$ cat src/rtl/core_pkg.sv
// Shared writeback definitions: default register-file geometry, the
// writeback request record and the arbiter grant-source encoding.
package core_pkg;

    localparam int unsigned DATA_WIDTH         = 32;
    localparam int unsigned REG_MEM_ADDR_WIDTH = 5;

    typedef struct packed {
        logic [REG_MEM_ADDR_WIDTH-1:0] addr;
        logic [DATA_WIDTH-1:0]         data;
    } wb_req_t;

    typedef enum logic [1:0] {
        GNT_NONE = 2'd0,
        GNT_PIPE = 2'd1,
        GNT_AUX  = 2'd2
    } wb_gnt_e;

endpackage : core_pkg

$ cat src/rtl/wb_skid_fifo.sv
// Two-entry FIFO buffering long-latency writeback requests.
// A push is refused while full (even with a simultaneous pop); a pop on an
// empty FIFO is ignored, so a push into an empty FIFO is never popped in the
// same cycle.
module wb_skid_fifo
    import core_pkg::*;
#(
    parameter type T = wb_req_t
)(
    input  logic       clk,
    input  logic       rst_n,
    input  logic       i_push,
    input  T           i_din,
    input  logic       i_pop,
    output T           o_head,
    output logic [1:0] o_count,
    output logic       o_full,
    output logic       o_empty
);

    T           r_mem [2];
    logic       r_wptr;
    logic       r_rptr;
    logic [1:0] r_count;

    logic       w_push;
    logic       w_pop;

    assign w_push  = i_push && (r_count != 2'd2);
    assign w_pop   = i_pop  && (r_count != 2'd0);

    assign o_head  = r_mem[r_rptr];
    assign o_count = r_count;
    assign o_full  = (r_count == 2'd2);
    assign o_empty = (r_count == 2'd0);

    // Storage array; contents are don't-care until written, so no reset.
    always_ff @(posedge clk) begin
        if (w_push) begin
            r_mem[r_wptr] <= i_din;
        end
    end

    // Pointer and occupancy bookkeeping; pointers wrap modulo 2.
    always_ff @(posedge clk or negedge rst_n) begin
        if (!rst_n) begin
            r_wptr  <= 1'b0;
            r_rptr  <= 1'b0;
            r_count <= '0;
        end else begin
            if (w_push) begin
                r_wptr <= ~r_wptr;
            end
            if (w_pop) begin
                r_rptr <= ~r_rptr;
            end
            case ({w_push, w_pop})
                2'b10:   r_count <= r_count + 2'd1;
                2'b01:   r_count <= r_count - 2'd1;
                default: r_count <= r_count;
            endcase
        end
    end

endmodule : wb_skid_fifo

$ cat src/rtl/regfile_wb_arbiter.sv
// Register-file writeback arbiter: merges the main pipeline writeback with a
// buffered long-latency (aux) writeback stream onto one registered write port.
// Pipeline always wins; aux requests wait in a 2-entry FIFO.
// Optional feature macro WB_ARB_STARVE_GUARD_EN: after STARVE_LIMIT
// consecutive cycles of the pipeline beating a waiting aux request, the
// pipeline is stalled for one grant so the aux head can drain.
module regfile_wb_arbiter
    import core_pkg::*;
#(
    parameter int unsigned DATA_WIDTH         = core_pkg::DATA_WIDTH,
    parameter int unsigned REG_MEM_ADDR_WIDTH = core_pkg::REG_MEM_ADDR_WIDTH,
    parameter int unsigned STARVE_LIMIT       = 4
)(
    input  logic                          clk,
    input  logic                          rst_n,
    input  logic                          pipe_valid_i,
    input  logic [REG_MEM_ADDR_WIDTH-1:0] pipe_addr_i,
    input  logic [DATA_WIDTH-1:0]         pipe_data_i,
    output logic                          pipe_ready_o,
    input  logic                          aux_valid_i,
    input  logic [REG_MEM_ADDR_WIDTH-1:0] aux_addr_i,
    input  logic [DATA_WIDTH-1:0]         aux_data_i,
    output logic                          aux_ready_o,
    output logic                          wr_en_o,
    output logic [REG_MEM_ADDR_WIDTH-1:0] wr_addr_o,
    output logic [DATA_WIDTH-1:0]         wr_data_o,
    output logic [1:0]                    aux_count_o
);

    typedef struct packed {
        logic [REG_MEM_ADDR_WIDTH-1:0] addr;
        logic [DATA_WIDTH-1:0]         data;
    } req_t;

    req_t                          w_aux_req;
    req_t                          w_fifo_head;
    req_t                          w_sel_req;
    logic [1:0]                    w_fifo_count;
    logic                          w_fifo_full;
    logic                          w_fifo_empty;
    logic                          w_pipe_ready;
    wb_gnt_e                       w_gnt;

    logic                          r_wr_en;
    logic [REG_MEM_ADDR_WIDTH-1:0] r_wr_addr;
    logic [DATA_WIDTH-1:0]         r_wr_data;

    assign w_aux_req.addr = aux_addr_i;
    assign w_aux_req.data = aux_data_i;

    wb_skid_fifo #(
        .T (req_t)
    ) u_aux_fifo (
        .clk     (clk),
        .rst_n   (rst_n),
        .i_push  (aux_valid_i),
        .i_din   (w_aux_req),
        .i_pop   (w_gnt == GNT_AUX),
        .o_head  (w_fifo_head),
        .o_count (w_fifo_count),
        .o_full  (w_fifo_full),
        .o_empty (w_fifo_empty)
    );

`ifdef WB_ARB_STARVE_GUARD_EN
    localparam int unsigned CNT_W = $clog2(STARVE_LIMIT + 1);

    logic [CNT_W-1:0] r_starve_cnt;
    logic             r_force;

    assign w_pipe_ready = ~r_force;

    // Count consecutive cycles a waiting aux entry loses to the pipeline;
    // arm the force flag on the cycle the count reaches STARVE_LIMIT.
    always_ff @(posedge clk or negedge rst_n) begin
        if (!rst_n) begin
            r_starve_cnt <= '0;
            r_force      <= 1'b0;
        end else begin
            if ((w_gnt == GNT_AUX) || w_fifo_empty) begin
                r_starve_cnt <= '0;
            end else if (w_gnt == GNT_PIPE) begin
                r_starve_cnt <= r_starve_cnt + CNT_W'(1);
            end
            if (w_gnt == GNT_AUX) begin
                r_force <= 1'b0;
            end else if ((w_gnt == GNT_PIPE) && !w_fifo_empty &&
                         (r_starve_cnt == CNT_W'(STARVE_LIMIT - 1))) begin
                r_force <= 1'b1;
            end
        end
    end
`else
    logic w_unused_starve_limit;

    assign w_unused_starve_limit = ^STARVE_LIMIT;
    assign w_pipe_ready          = 1'b1;
`endif

    // Grant selection: accepted pipeline request first, then FIFO head.
    always_comb begin
        w_gnt     = GNT_NONE;
        w_sel_req = w_fifo_head;
        if (pipe_valid_i && w_pipe_ready) begin
            w_gnt          = GNT_PIPE;
            w_sel_req.addr = pipe_addr_i;
            w_sel_req.data = pipe_data_i;
        end else if (!w_fifo_empty) begin
            w_gnt = GNT_AUX;
        end
    end

    // Registered write port; a grant to register 0 is consumed without a write.
    always_ff @(posedge clk or negedge rst_n) begin
        if (!rst_n) begin
            r_wr_en   <= 1'b0;
            r_wr_addr <= '0;
            r_wr_data <= '0;
        end else begin
            r_wr_en <= 1'b0;
            if (w_gnt != GNT_NONE) begin
                r_wr_en   <= (w_sel_req.addr != '0);
                r_wr_addr <= w_sel_req.addr;
                r_wr_data <= w_sel_req.data;
            end
        end
    end

    assign pipe_ready_o = w_pipe_ready;
    assign aux_ready_o  = ~w_fifo_full;
    assign aux_count_o  = w_fifo_count;
    assign wr_en_o      = r_wr_en;
    assign wr_addr_o    = r_wr_addr;
    assign wr_data_o    = r_wr_data;

endmodule : regfile_wb_arbiter
$ cat config.mk
export PLATFORM = asap7
export DESIGN_NAME = regfile_wb_arbiter
export DESIGN_NICKNAME = d
export VERILOG_FILES = /design/src/rtl/core_pkg.sv /design/src/rtl/wb_skid_fifo.sv /design/src/rtl/regfile_wb_arbiter.sv
export SDC_FILE = /design/constraint.sdc
export NUM_CORES = 1
export LEC_CHECK = 0
export ABC_AREA = 1
export ABC_CLOCK_PERIOD_IN_PS = 206
export BUFFER_PORTS_ARGS = -buffer_cell BUFx2_ASAP7_75t_R
export CAP_MARGIN = 10
export CORE_MARGIN = 1.2
export CORE_UTILIZATION = 30
export CORNER = BC
export CTS_BUF_LIST = BUFx8_ASAP7_75t_R
export CTS_CLUSTER_DIAMETER = 15
export DETAILED_ROUTE_END_ITERATION = 7
export SLEW_MARGIN = 25
export SYNTH_ARGS = -nofsm -noshare
export SYNTH_HDL_FRONTEND = slang
export SYNTH_SLANG_ARGS = --single-unit
$ cat constraint.sdc
# times in ps, capacitances in fF
create_clock -name clk -period 206 [get_ports clk]
set_input_delay 20.6 -clock clk [delete_from_list [all_inputs] [get_ports clk]]
set_output_delay 20.6 -clock clk [all_outputs]
set_load 2 [all_outputs]
* Word-level counts from Yosys, hierarchy flattened
Memory sizes are Yosys's and may differ from the RTL's.
Cells that the tools add are included.
** Cells by class
- $add $sub $neg :: 2
- Equality and inequality tests :: 5
- Multiplexer cells :: 7
- Bitwise logic cells :: 3
- Reduce and logical (&&, ||, !) cells :: 7
** Operators by type and width (count)
- 2-to-1 mux 37 bit :: 1
- == test 2 bit (second input constant) :: 3
- nonzero test 2 bit :: 3
- nonzero test 5 bit :: 1
- 2-to-1 mux 2 bit :: 2
- one-hot mux 2 bit (2 select lines) :: 1
- 2-to-1 mux 1 bit :: 3
- NOT 1 bit :: 3
- adder 2 x 1 -> 2 bit (second input constant) :: 1
- == test 2 x 1 -> 1 bit (second input constant) :: 1
- logical AND 1 bit :: 2
- logical NOT 2 bit :: 1
- inequality test 2 bit (second input constant) :: 1
- subtractor 2 x 1 -> 2 bit (second input constant) :: 1
** Storage, ports and cells
- Register bits after elaboration :: 42
- RAM bits :: 74
- Bits of input ports :: 78
- Output and inout bits :: 42
- Logic and storage cells :: 31
- Memories :: 1
** Memory list
- u_aux_fifo.r_mem :: words 2, width 37, rd ports 1, clocked after Yosys merged registers in 0, wr ports 1, line wb_skid_fifo.sv:21 : T r_mem [2];

* Depth between registers and ports, before layout
Gate-level depths: netlist of run 1.
- Depth in word-level cells :: 7
- Mapped depth :: 8
- Gate-level depth less buffers :: 6

* Modules after synthesis
A second synthesis of run 1 with hierarchy kept.
** Second synthesis, totals
- Cells, all modules :: 697
- Area total of the unflattened synthesis :: 100.485 µm²
** By module, submodules not included
- wb_skid_fifo :: times used 1, cells each 512, area each 72.638 µm², seq. area each 23.095 µm²
- regfile_wb_arbiter :: times used 1, cells each 185, area each 27.848 µm², seq. area each 14.405 µm²

* Least setup slack after synthesis of run 1
No wires, ideal clock.
- Path kind :: register -> register
- Start :: reg u_aux_fifo.r_count[0] (netlist: u_aux_fifo.o_count[0])
- End :: reg r_wr_data[0] (netlist: wr_data_o[0])
- Library setup time :: 15.4 ps
- Data arrival time :: 163.7 ps
- Data required time :: 190.6 ps
- Slack :: 26.9 ps
- Stages on the path, launching flop included :: 7
- Path buffers :: 1
- Period minus slack after synthesis :: 179.1 ps
- Path through :: DFFASRHQNx1 -> NAND2x1 -> NOR2x2 -> INVx2 -> BUFx2 -> OAI21x1 -> OAI22x1
** On the way
- Cells in the longest elaborated chain, start to end :: 4
** RTL lines
- start, declared :: line wb_skid_fifo.sv:24 : logic [1:0] r_count;
- start signal, assigned :: line wb_skid_fifo.sv:58 : 2'b10: r_count <= r_count + 2'd1;
- start signal, assigned :: line wb_skid_fifo.sv:59 : 2'b01: r_count <= r_count - 2'd1;
- start signal, assigned :: line wb_skid_fifo.sv:60 : default: r_count <= r_count;
- logical NOT 2 bit :: line wb_skid_fifo.sv:35 : assign o_empty = (r_count == 2'd0);
- 2-to-1 mux 2 bit :: line regfile_wb_arbiter.sv:108 : end else if (!w_fifo_empty) begin
- 2-to-1 mux 2 bit :: line regfile_wb_arbiter.sv:104 : if (pipe_valid_i && w_pipe_ready) begin
- nonzero test 2 bit :: line regfile_wb_arbiter.sv:121 : if (w_gnt != GNT_NONE) begin
- end signal, assigned :: line regfile_wb_arbiter.sv:124 : r_wr_data <= w_sel_req.data;
- end, declared :: line regfile_wb_arbiter.sv:46 : logic [DATA_WIDTH-1:0] r_wr_data;
No other way between the ends.
A chain may end at the register's enable or synchronous reset.

* Final worst setup path of run 1
- Start :: reg u_aux_fifo.r_count[0] (netlist: u_aux_fifo.o_count[0])
- End :: reg r_wr_data[1] (netlist: wr_data_o[1])
The elaborated chain is that of the path after synthesis.

==> impl_metrics.json, run 1 <==
{
  "gr-total-overflow": 0,
  "grtUsageTotal_pct": 6.01,
  "cts_buffers": 17,
  "worstHoldPathType": "primary input to async pin",
  "vdd_drop_max_mv": 12.3,
  "avgSynthCellArea_um2": 0.145,
  "cts_sinks": 116,
  "final_common_cell": "BUFx2",
  "arrival_ps": 221,
  "cts.repair.resized": 0,
  "cts_max_level": 4,
  "ios": 120,
  "finalMaxSlewViolations": 0,
  "grt_pass1_vias": 5547,
  "vias": 5674,
  "period_share_pct": 92.8,
  "rsz0062_at_grt": "false",
  "fin_setup_tns_ps": 0,
  "fillers": 1302,
  "synth-seq-cells": 116,
  "area_delta_synth_final_pct": 31.3,
  "hpwlAfterDp_um": 1180,
  "via_per_inst": 5.80,
  "drc": 0,
  "synth.top_cell.area_share_pct": 26.7,
  "final_cell_mix": "240 x BUFx2, 83 x NOR2x1, 74 x DFFHQNx1",
  "finalSetupViolations": 0,
  "grt_pass1_wl_um": 2690,
  "clk_pin_slew_ps": 11,
  "worst_pin_slew_ps": 132,
  "dieArea_um2": 353,
  "setup.worst_path.class": "register to register",
  "power_density_nw_per_um2": 47100,
  "netlist_area_um2": 80.7,
  "synth_top_cells_by_area": "DFFHQNx1 27%, DFFASRHQNx1 20%, NOR2x1 9.0%, AND2x2 7.4%, AO21x2 6.5%",
  "antenna_cells": 0,
  "maxSlewHeadroom_pct": 58.7,
  "wirelength_um": 1700,
  "critPathCaptureType": "register",
  "synth.distinct_cells": 26,
  "port_buffers": 118,
  "cts_tree": "built",
  "crit_required_ps": 236,
  "yosysSeqAreaShare_pct": 46.5,
  "design.core.area_um2": 264,
  "cts_setup_buffers": 0,
  "nNetsFinal": 924,
  "die_w_um": 18.8,
  "p_leak_uw": 0.0584,
  "multi_input_area_um2": 36.2,
  "start_util_pct": 30.5,
  "post_route_cells_drive_above_1_share_pct": 54.2,
  "crit_fanout": 21,
  "wl_per_cell_um": 1.74,
  "regArea_um2": 37.5,
  "min_period_ps": 191,
  "status": "completed",
  "gp_congestion": 0.509,
  "final_cells": 979,
  "clkLatencyLatePin_ps": 47,
  "critPathLaunchType": "register",
  "grt_max_degree": 42,
  "maxCapViolCount": 0,
  "ys_warn_count": 1,
  "root_buffer": "BUFx8",
  "yosys.area.top_type": "DFFHQNx1",
  "placed_cells": 825,
  "fp.dieH_um": 18.8,
  "synthCells": 558,
  "ant_nets": 0,
  "cts_hold_buf": 119,
  "cts_buffer_depth": 2,
  "drt_pass1_iterations": 3,
  "clock.fmax_mhz": 5230,
  "rows": 60,
  "finalHoldViolCount": 0,
  "finalClockSkew_ps": 2.94,
  "drt_iter0_drc": 104
}
## worst paths after layout
check                                                        from                           endpoint  slack [ps]  cells after the start
worst max-delay path            u_aux_fifo.o_count[0]$_DFFE_PN0P_           wr_data_o[1]$_DFFE_PN0P_          15                      6
worst min-delay path                                        rst_n           wr_data_o[4]$_DFFE_PN0P_           3                      3
worst max register to register  u_aux_fifo.o_count[0]$_DFFE_PN0P_           wr_data_o[1]$_DFFE_PN0P_          15                      6
worst min register to register          wr_data_o[19]$_DFFE_PN0P_          wr_data_o[19]$_DFFE_PN0P_          39                      1
max in group asynchronous                                   rst_n          wr_data_o[23]$_DFFE_PN0P_         183                      3
min in group clk                                   aux_data_i[17]  u_aux_fifo.r_mem[0][17]$_DFFE_PP_           3                      3
## critical path: stages, from the launching register on
cell and delay, ps:
DFFASRHQNx1 53, NAND2x1 22, NOR2x2 12, INVx2 15
BUFx6f 20, OAI21x1 18, OAI22x1 12
## cells in the mapped netlist
cell and n:
BUFx3 11, BUFx6f 4, BUFx2 16, AND2x2 68, DFFASRHQNx1 42, INVx1 42
NAND2x1 4, NOR2x2 2, NOR2x1 83, NAND2x2 2, INVx4 1, BUFx12f 8
TIEHIx1 1, OAI22x1 32, DFFHQNx1 74, AND3x4 1, BUFx4f 1, XOR2x2 4
OR2x2 4, OAI21x1 36, AO21x2 51, AO21x1 28, OA21x2 35, AOI21x1 6
INVx2 1, AND3x1 1
## per-stage QoR
step,hold slack (ps),instance area [µm²],util [%],power (µW),setup WS (ps)
3_5_place_dp,29.5,92.6,35.1,4150,18.8
2_1_floorplan,3.70,82.5,-,3830,26.9
6_report,2.52,106,40.1,4990,14.8
5_1_grt,0.0244,106,40.1,5180,9.52
4_1_cts,0.0405,106,40.0,5030,21.6
3_3_place_gp,29.2,92.6,35.1,4150,21.3
## registers in the layout (all words and copies together) (netlist names)
name,count
u_aux_fifo.r_mem,74
wr_data_o,32
wr_addr_o,5
u_aux_fifo.o_count,2
u_aux_fifo.r_rptr,1
u_aux_fifo.r_wptr,1
wr_en_o,1
## area by class of cell
type	instances	area share (%)
multi-input cells	357	34.2
clock buffers	21	3.47
tie cells	43	1.78
repair buffers	267	19.3
well taps	120	3.30
clock inverters	11	0.702
flip-flops and latches	116	35.4
inverters	44	1.89
## metal layers
layer	global-route usage [%]	vias to the layer above	wire length, µm
M1	-	2355	-
M2	13.9	3043	739
M3	11.4	212	771
M4	2.52	64	131
M5	1.77	0	59
M6	0	0	0
M7	0	-	0
## cells by family (layout without fill, tap and decap cells)
kind of cell              Yosys count  after routing  synth area share (%)
AOI/OAI and AO/OA                 188            188                  25.8
and+or+nand+nor                   165            165                  18.3
DFF                               116            116                  46.5
buffers and inverters              84            343                  8.57
xor gates and xnor gates            4              4                 0.795
other                               1             43                0.0542
## power breakdown
part | switching [µW] | internal, µW
sequential | 309 | 1620
clock | 350 | 479
combinational | 1010 | 1230
No activity file was read; power rests on OpenSTA's default activity.
==> inputs of run 2 (changes only) <==
--- a/config.mk
+++ b/config.mk
@@ -10,9 +10,8 @@
 export BUFFER_PORTS_ARGS = -buffer_cell BUFx2_ASAP7_75t_R
 export CAP_MARGIN = 10
 export CORE_MARGIN = 1.2
-export CORE_UTILIZATION = 30
+export CORE_UTILIZATION = 40
 export CORNER = BC
-export CTS_BUF_LIST = BUFx8_ASAP7_75t_R
 export CTS_CLUSTER_DIAMETER = 15
 export DETAILED_ROUTE_END_ITERATION = 7
 export SLEW_MARGIN = 25
==> impl_metrics.json, run 2 (synthesized netlist as in run 1, its figures left out) <==
{
  "rows": 52,
  "cts_buffer_depth": 2,
  "wl_per_cell_um": 1.61,
  "power.total_uw": 5390,
  "critPathCaptureType": "register",
  "grtUsageTotal_pct": 7.63,
  "final_common_cell": "BUFx2",
  "min_period_ps": 202,
  "finalClockSkew_ps": 3.13,
  "critPathTopFamily": "flip-flops",
  "arrival_ps": 246,
  "cts_buffers": 17,
  "r2r_setup_slack_ps": 4,
  "finalMaxSlewViolations": 0,
  "crit_fanout": 24,
  "fp.dieH_um": 16.6,
  "fin_setup_tns_ps": 0,
  "finalHoldViolCount": 0,
  "via_per_inst": 5.79,
  "vias": 6329,
  "design.core.area_um2": 199,
  "multi_input_area_um2": 36.2,
  "postPlaceCellArea_um2": 91.6,
  "largest_reg_flops": 74,
  "gp_congestion": 0.520,
  "status": "completed",
  "clkLatencyLatePin_ps": 61,
  "final_cell_mix": "380 x BUFx2, 83 x NOR2x1, 74 x DFFHQNx1",
  "power_density_nw_per_um2": 46700,
  "start_util_pct": 40.6,
  "path_cells": "NAND2x1, NOR2x2, INVx2, BUFx6f, OAI21x1, BUFx2, OAI22x1",
  "maxCapViolCount": 0,
  "maxSlewHeadroom_pct": 69.5,
  "worstHoldPathType": "primary input to register",
  "crit_required_ps": 250,
  "dieArea_um2": 276,
  "grt_pass1_vias": 5944,
  "worst_pin_slew_ps": 97.7,
  "setup.worst_path.class": "register to register",
  "finalSetupViolations": 0,
  "gr-total-overflow": 0,
  "hpwlAfterDp_um": 1130,
  "crit_slowest_cell": "DFFASRHQNx1",
  "fillers": 1044,
  "ios": 120,
  "post_route_cells_drive_above_1_share_pct": 60.6,
  "area_delta_synth_final_pct": 43.2,
  "grt_pass1_wl_um": 2760,
  "drc": 0,
  "grt_max_degree": 43,
  "cts_tree": "built",
  "p_leak_uw": 0.0648,
  "critical_path_buf_inv_count": 3,
  "vdd_drop_max_mv": 10.4,
  "cts_sinks": 116,
  "period_share_pct": 97.8,
  "die_w_um": 16.6,
  "drt_pass1_iterations": 3,
  "drt_iter0_drc": 103,
  "regArea_um2": 37.5,
  "port_buffers": 118,
  "ant_nets": 0,
  "nNetsFinal": 1055,
  "antenna_cells": 0,
  "rsz0062_at_grt": "false",
  "wirelength_um": 1760,
  "root_buffer": "BUFx4",
  "critical_path.max_stage_delay_ps": 52,
  "largest-register": "u_aux_fifo.r_mem",
  "cts_max_level": 4,
  "critPathLaunchType": "register",
  "cts.repair.resized": 0,
  "clk_pin_slew_ps": 11,
  "fin_area_um2": 116,
  "clock.fmax_mhz": 4960
}
## run 2: changes by cell type in the layout (fill, tap and decap cells not counted)
cell	change
BUFx8	-21
BUFx12	+2
INVx5	+1
BUFx3	-7
BUFx2	+140
INVx3	+4
BUFx6f	+2
BUFx4	+1
INVx1	-3
BUFx4f	+2
INVx4	-4
BUFx10	+16
INVx2	-2
## run 2: area by class of cell
class                   count  area share [%]
flip-flops and latches    116            32.5
repair buffers            398            26.0
inverters                  44            1.73
tie cells                  43            1.63
multi-input cells         357            31.3
clock inverters             7           0.467
clock buffers              25            3.77
well taps                 104            2.62
## run 2: worst reg2reg max path, stage delays in order, from the launching register on
cell	delay (ps)
DFFASRHQNx1	52
NAND2x1	24
NOR2x2	12
INVx2	11
BUFx6f	18
OAI21x1	42
BUFx2	18
OAI22x1	8
## run 2: repair_timing
item,in CTS,in global routing
hold endpoints to repair,140,66
setup buffers,0,2
hold buffers,170,88
endpoints found under the setup margin,0,10
## run 2: final timing paths
| path | startpoint | end | cells past startpoint |
|---|---|---|---|
| worst max-delay path | u_aux_fifo.o_count[1]$_DFFE_PN0P_ | wr_data_o[31]$_DFFE_PN0P_ | 7 |
| worst min-delay path | aux_data_i[12] | u_aux_fifo.r_mem[0][12]$_DFFE_PP_ | 4 |
| worst max register to register | u_aux_fifo.o_count[1]$_DFFE_PN0P_ | wr_data_o[31]$_DFFE_PN0P_ | 7 |
| worst min register to register | wr_data_o[14]$_DFFE_PN0P_ | wr_data_o[14]$_DFFE_PN0P_ | 1 |
| max in group asynchronous | rst_n | wr_data_o[23]$_DFFE_PN0P_ | 5 |
| min in group asynchronous | rst_n | wr_data_o[6]$_DFFE_PN0P_ | 5 |
## run 2: report_power, final
part	total (µW)	switching, µW	leakage [µW]	internal [µW]
Clock	950	362	0.00439	588
Combinational	2510	1080	0.0439	1430
Sequential	1930	311	0.0165	1620
## run 2: per-layer routing
metal	part of all wire [%]	vias up	wire length (µm)	track usage [%]
M7	0	-	0	0
M2	41	3388	723	16.7
M3	48	249	846	15.1
M1	-	2617	-	-
M5	4.0	0	71	2.53
M6	0	0	0	0
M4	7.0	75	123	2.96
## run 2: per-stage QoR
step / util, % / setup slack [ps] / hold WS [ps] / cells
2_1_floorplan: - / 26.9 / 3.70 / 600
3_3_place_gp: 46.1 / 24.8 / 36.1 / 802
3_5_place_dp: 46.1 / 19.5 / 36.4 / 802
4_1_cts: 54.8 / 6.14 / -25.3 / 1004
5_1_grt: 58.2 / 4.32 / -0.0284 / 1094
6_report: 58.2 / 4.48 / 2.51 / 1094
==> inputs of run 3 (changes only) <==
--- a/config.mk
+++ b/config.mk
@@ -14,6 +14,9 @@
 export CORNER = BC
 export CTS_CLUSTER_DIAMETER = 15
 export DETAILED_ROUTE_END_ITERATION = 7
+export HOLD_SLACK_MARGIN = 6.0
+export PLACE_DENSITY = 0.72
+export SKIP_LAST_GASP = 1
 export SLEW_MARGIN = 25
 export SYNTH_ARGS = -nofsm -noshare
 export SYNTH_HDL_FRONTEND = slang
==> impl_metrics.json, run 3 (synthesized netlist as in run 1, its figures left out) <==
{
  "root_buffer": "BUFx4",
  "final_cell_mix": "393 x BUFx2, 83 x NOR2x1, 74 x DFFHQNx1",
  "p_leak_uw": 0.0651,
  "clkLatencyLatePin_ps": 62,
  "finalSetupViolations": 0,
  "clk_pin_slew_ps": 11,
  "drc": 0,
  "crit_start": "u_aux_fifo.o_count[1]$_DFFE_PN0P_",
  "drt_iter0_drc": 100,
  "fin_setup_tns_ps": 0,
  "status": "completed",
  "multi_input_area_um2": 36.2,
  "min-delay-start": "pipe_data_i[28]",
  "cts_max_level": 4,
  "wl_per_cell_um": 1.66,
  "cts_buffers": 17,
  "design.core.area_um2": 199,
  "fillers": 948,
  "grt_max_degree": 43,
  "post_route_cells_drive_above_1_share_pct": 61.2,
  "maxCapViolCount": 0,
  "period_share_pct": 95.7,
  "largest-register": "u_aux_fifo.r_mem",
  "start_util_pct": 40.6,
  "maxSlewHeadroom_pct": 75.1,
  "grt_pass1_vias": 5881,
  "setup.worst_path.class": "register to register",
  "die_w_um": 16.6,
  "finalMaxSlewViolations": 0,
  "power_density_nw_per_um2": 46400,
  "worstHoldPathType": "primary input to register",
  "arrival_ps": 253,
  "final_common_cell": "BUFx2",
  "crit_fanout": 23,
  "wirelength_um": 1850,
  "area_delta_synth_final_pct": 44.4,
  "power.total_uw": 5410,
  "r2r_start": "u_aux_fifo.o_count[1]$_DFFE_PN0P_",
  "ant_nets": 0,
  "grtUsagem3_pct": 15.9,
  "dieArea_um2": 276,
  "grtUsagem2_pct": 15.9,
  "regArea_um2": 37.5,
  "hpwlAfterDp_um": 1150,
  "nNetsFinal": 1071,
  "cts_sinks": 116,
  "finalClockSkew_ps": 4.07,
  "vdd_drop_max_mv": 12.3,
  "vias": 6434,
  "crit_required_ps": 262,
  "grtUsagem4_pct": 3.16,
  "clock.fmax_mhz": 5070,
  "gr-max-usage-layer": "M2",
  "antenna_cells": 0,
  "grt_pass1_wl_um": 2770,
  "drt_pass1_iterations": 4,
  "port_buffers": 118,
  "gp_congestion": 0.519,
  "hold_path_depth": 6,
  "grtUsageTotal_pct": 7.70,
  "min_period_ps": 197,
  "reg2regPathDepth": 8,
  "cts.repair.resized": 0,
  "largest_reg_flops": 74,
  "gr-total-overflow": 0,
  "critPathLaunchType": "register",
  "rsz0062_at_grt": "false",
  "critPathCaptureType": "register",
  "cts_tree": "built",
  "cts_buffer_depth": 2,
  "fp.dieH_um": 16.6,
  "worst_pin_slew_ps": 79.5,
  "via_per_inst": 5.80,
  "finalHoldViolCount": 0,
  "ios": 120,
  "rows": 52
}
-- run 3: final timing paths --
check	endpoint	slack, ps
max	u_aux_fifo.r_mem[1][21]$_DFFE_PP_	9
min	wr_data_o[28]$_DFFE_PN0P_	8
max reg2reg	u_aux_fifo.r_mem[1][21]$_DFFE_PP_	9
min reg2reg	wr_data_o[11]$_DFFE_PN0P_	39
max in group asynchronous	wr_data_o[9]$_DFFE_PN0P_	127
min in group asynchronous	wr_data_o[0]$_DFFE_PN0P_	15
-- run 3: repair_timing --
item / CTS / global route
setup endpoints to repair: 0 / 3
setup buffers: 0 / 1
hold buffers: 168 / 105
hold endpoints to repair: 156 / 102
-- run 3: critical path: stages (launching register included) --
cell and delay (ps):
DFFASRHQNx1 51, INVx4 12, NAND2x2 14, NAND2x2 13, NOR2x2 12, BUFx3 30, NOR2x1 14, AO21x2 20
BUFx2 13
-- run 3: final cells by class --
type	instances	area share (%)
Tie cell	43	1.61
Timing Repair Buffer	414	26.6
Sequential cell	116	32.2
Inverter	44	1.72
Tap cell	104	2.60
Multi-Input combinational cell	357	31.1
Clock buffer	21	3.42
Clock inverter	11	0.801
-- run 3: metrics by stage --
step	utilization, %	worst slack [ps]	cell area, µm²	std cells	hold slack (ps)
finish	58.6	8.85	116	1110	8.30
global placement	46.1	24.5	91.6	804	36.3
detailed placement	46.1	18.6	91.6	804	36.5
global route	58.6	2.32	116	1110	6.09
CTS	54.7	7.01	109	1004	-25.7
floorplan	-	26.9	82.5	600	3.70
-- run 3: routing by layer --
layer	vias up	wire length [µm]
M7	-	0
M5	0	67
M3	297	920
M1	2649	-
M6	0	0
M2	3416	712
M4	72	145
-- run 3: power breakdown --
group / internal (µW) / total, µW / leakage [µW] / switching (µW)
Combinational: 1420 / 2520 / 0.0441 / 1090
Clock: 567 / 956 / 0.00444 / 390
Sequential: 1620 / 1940 / 0.0165 / 316
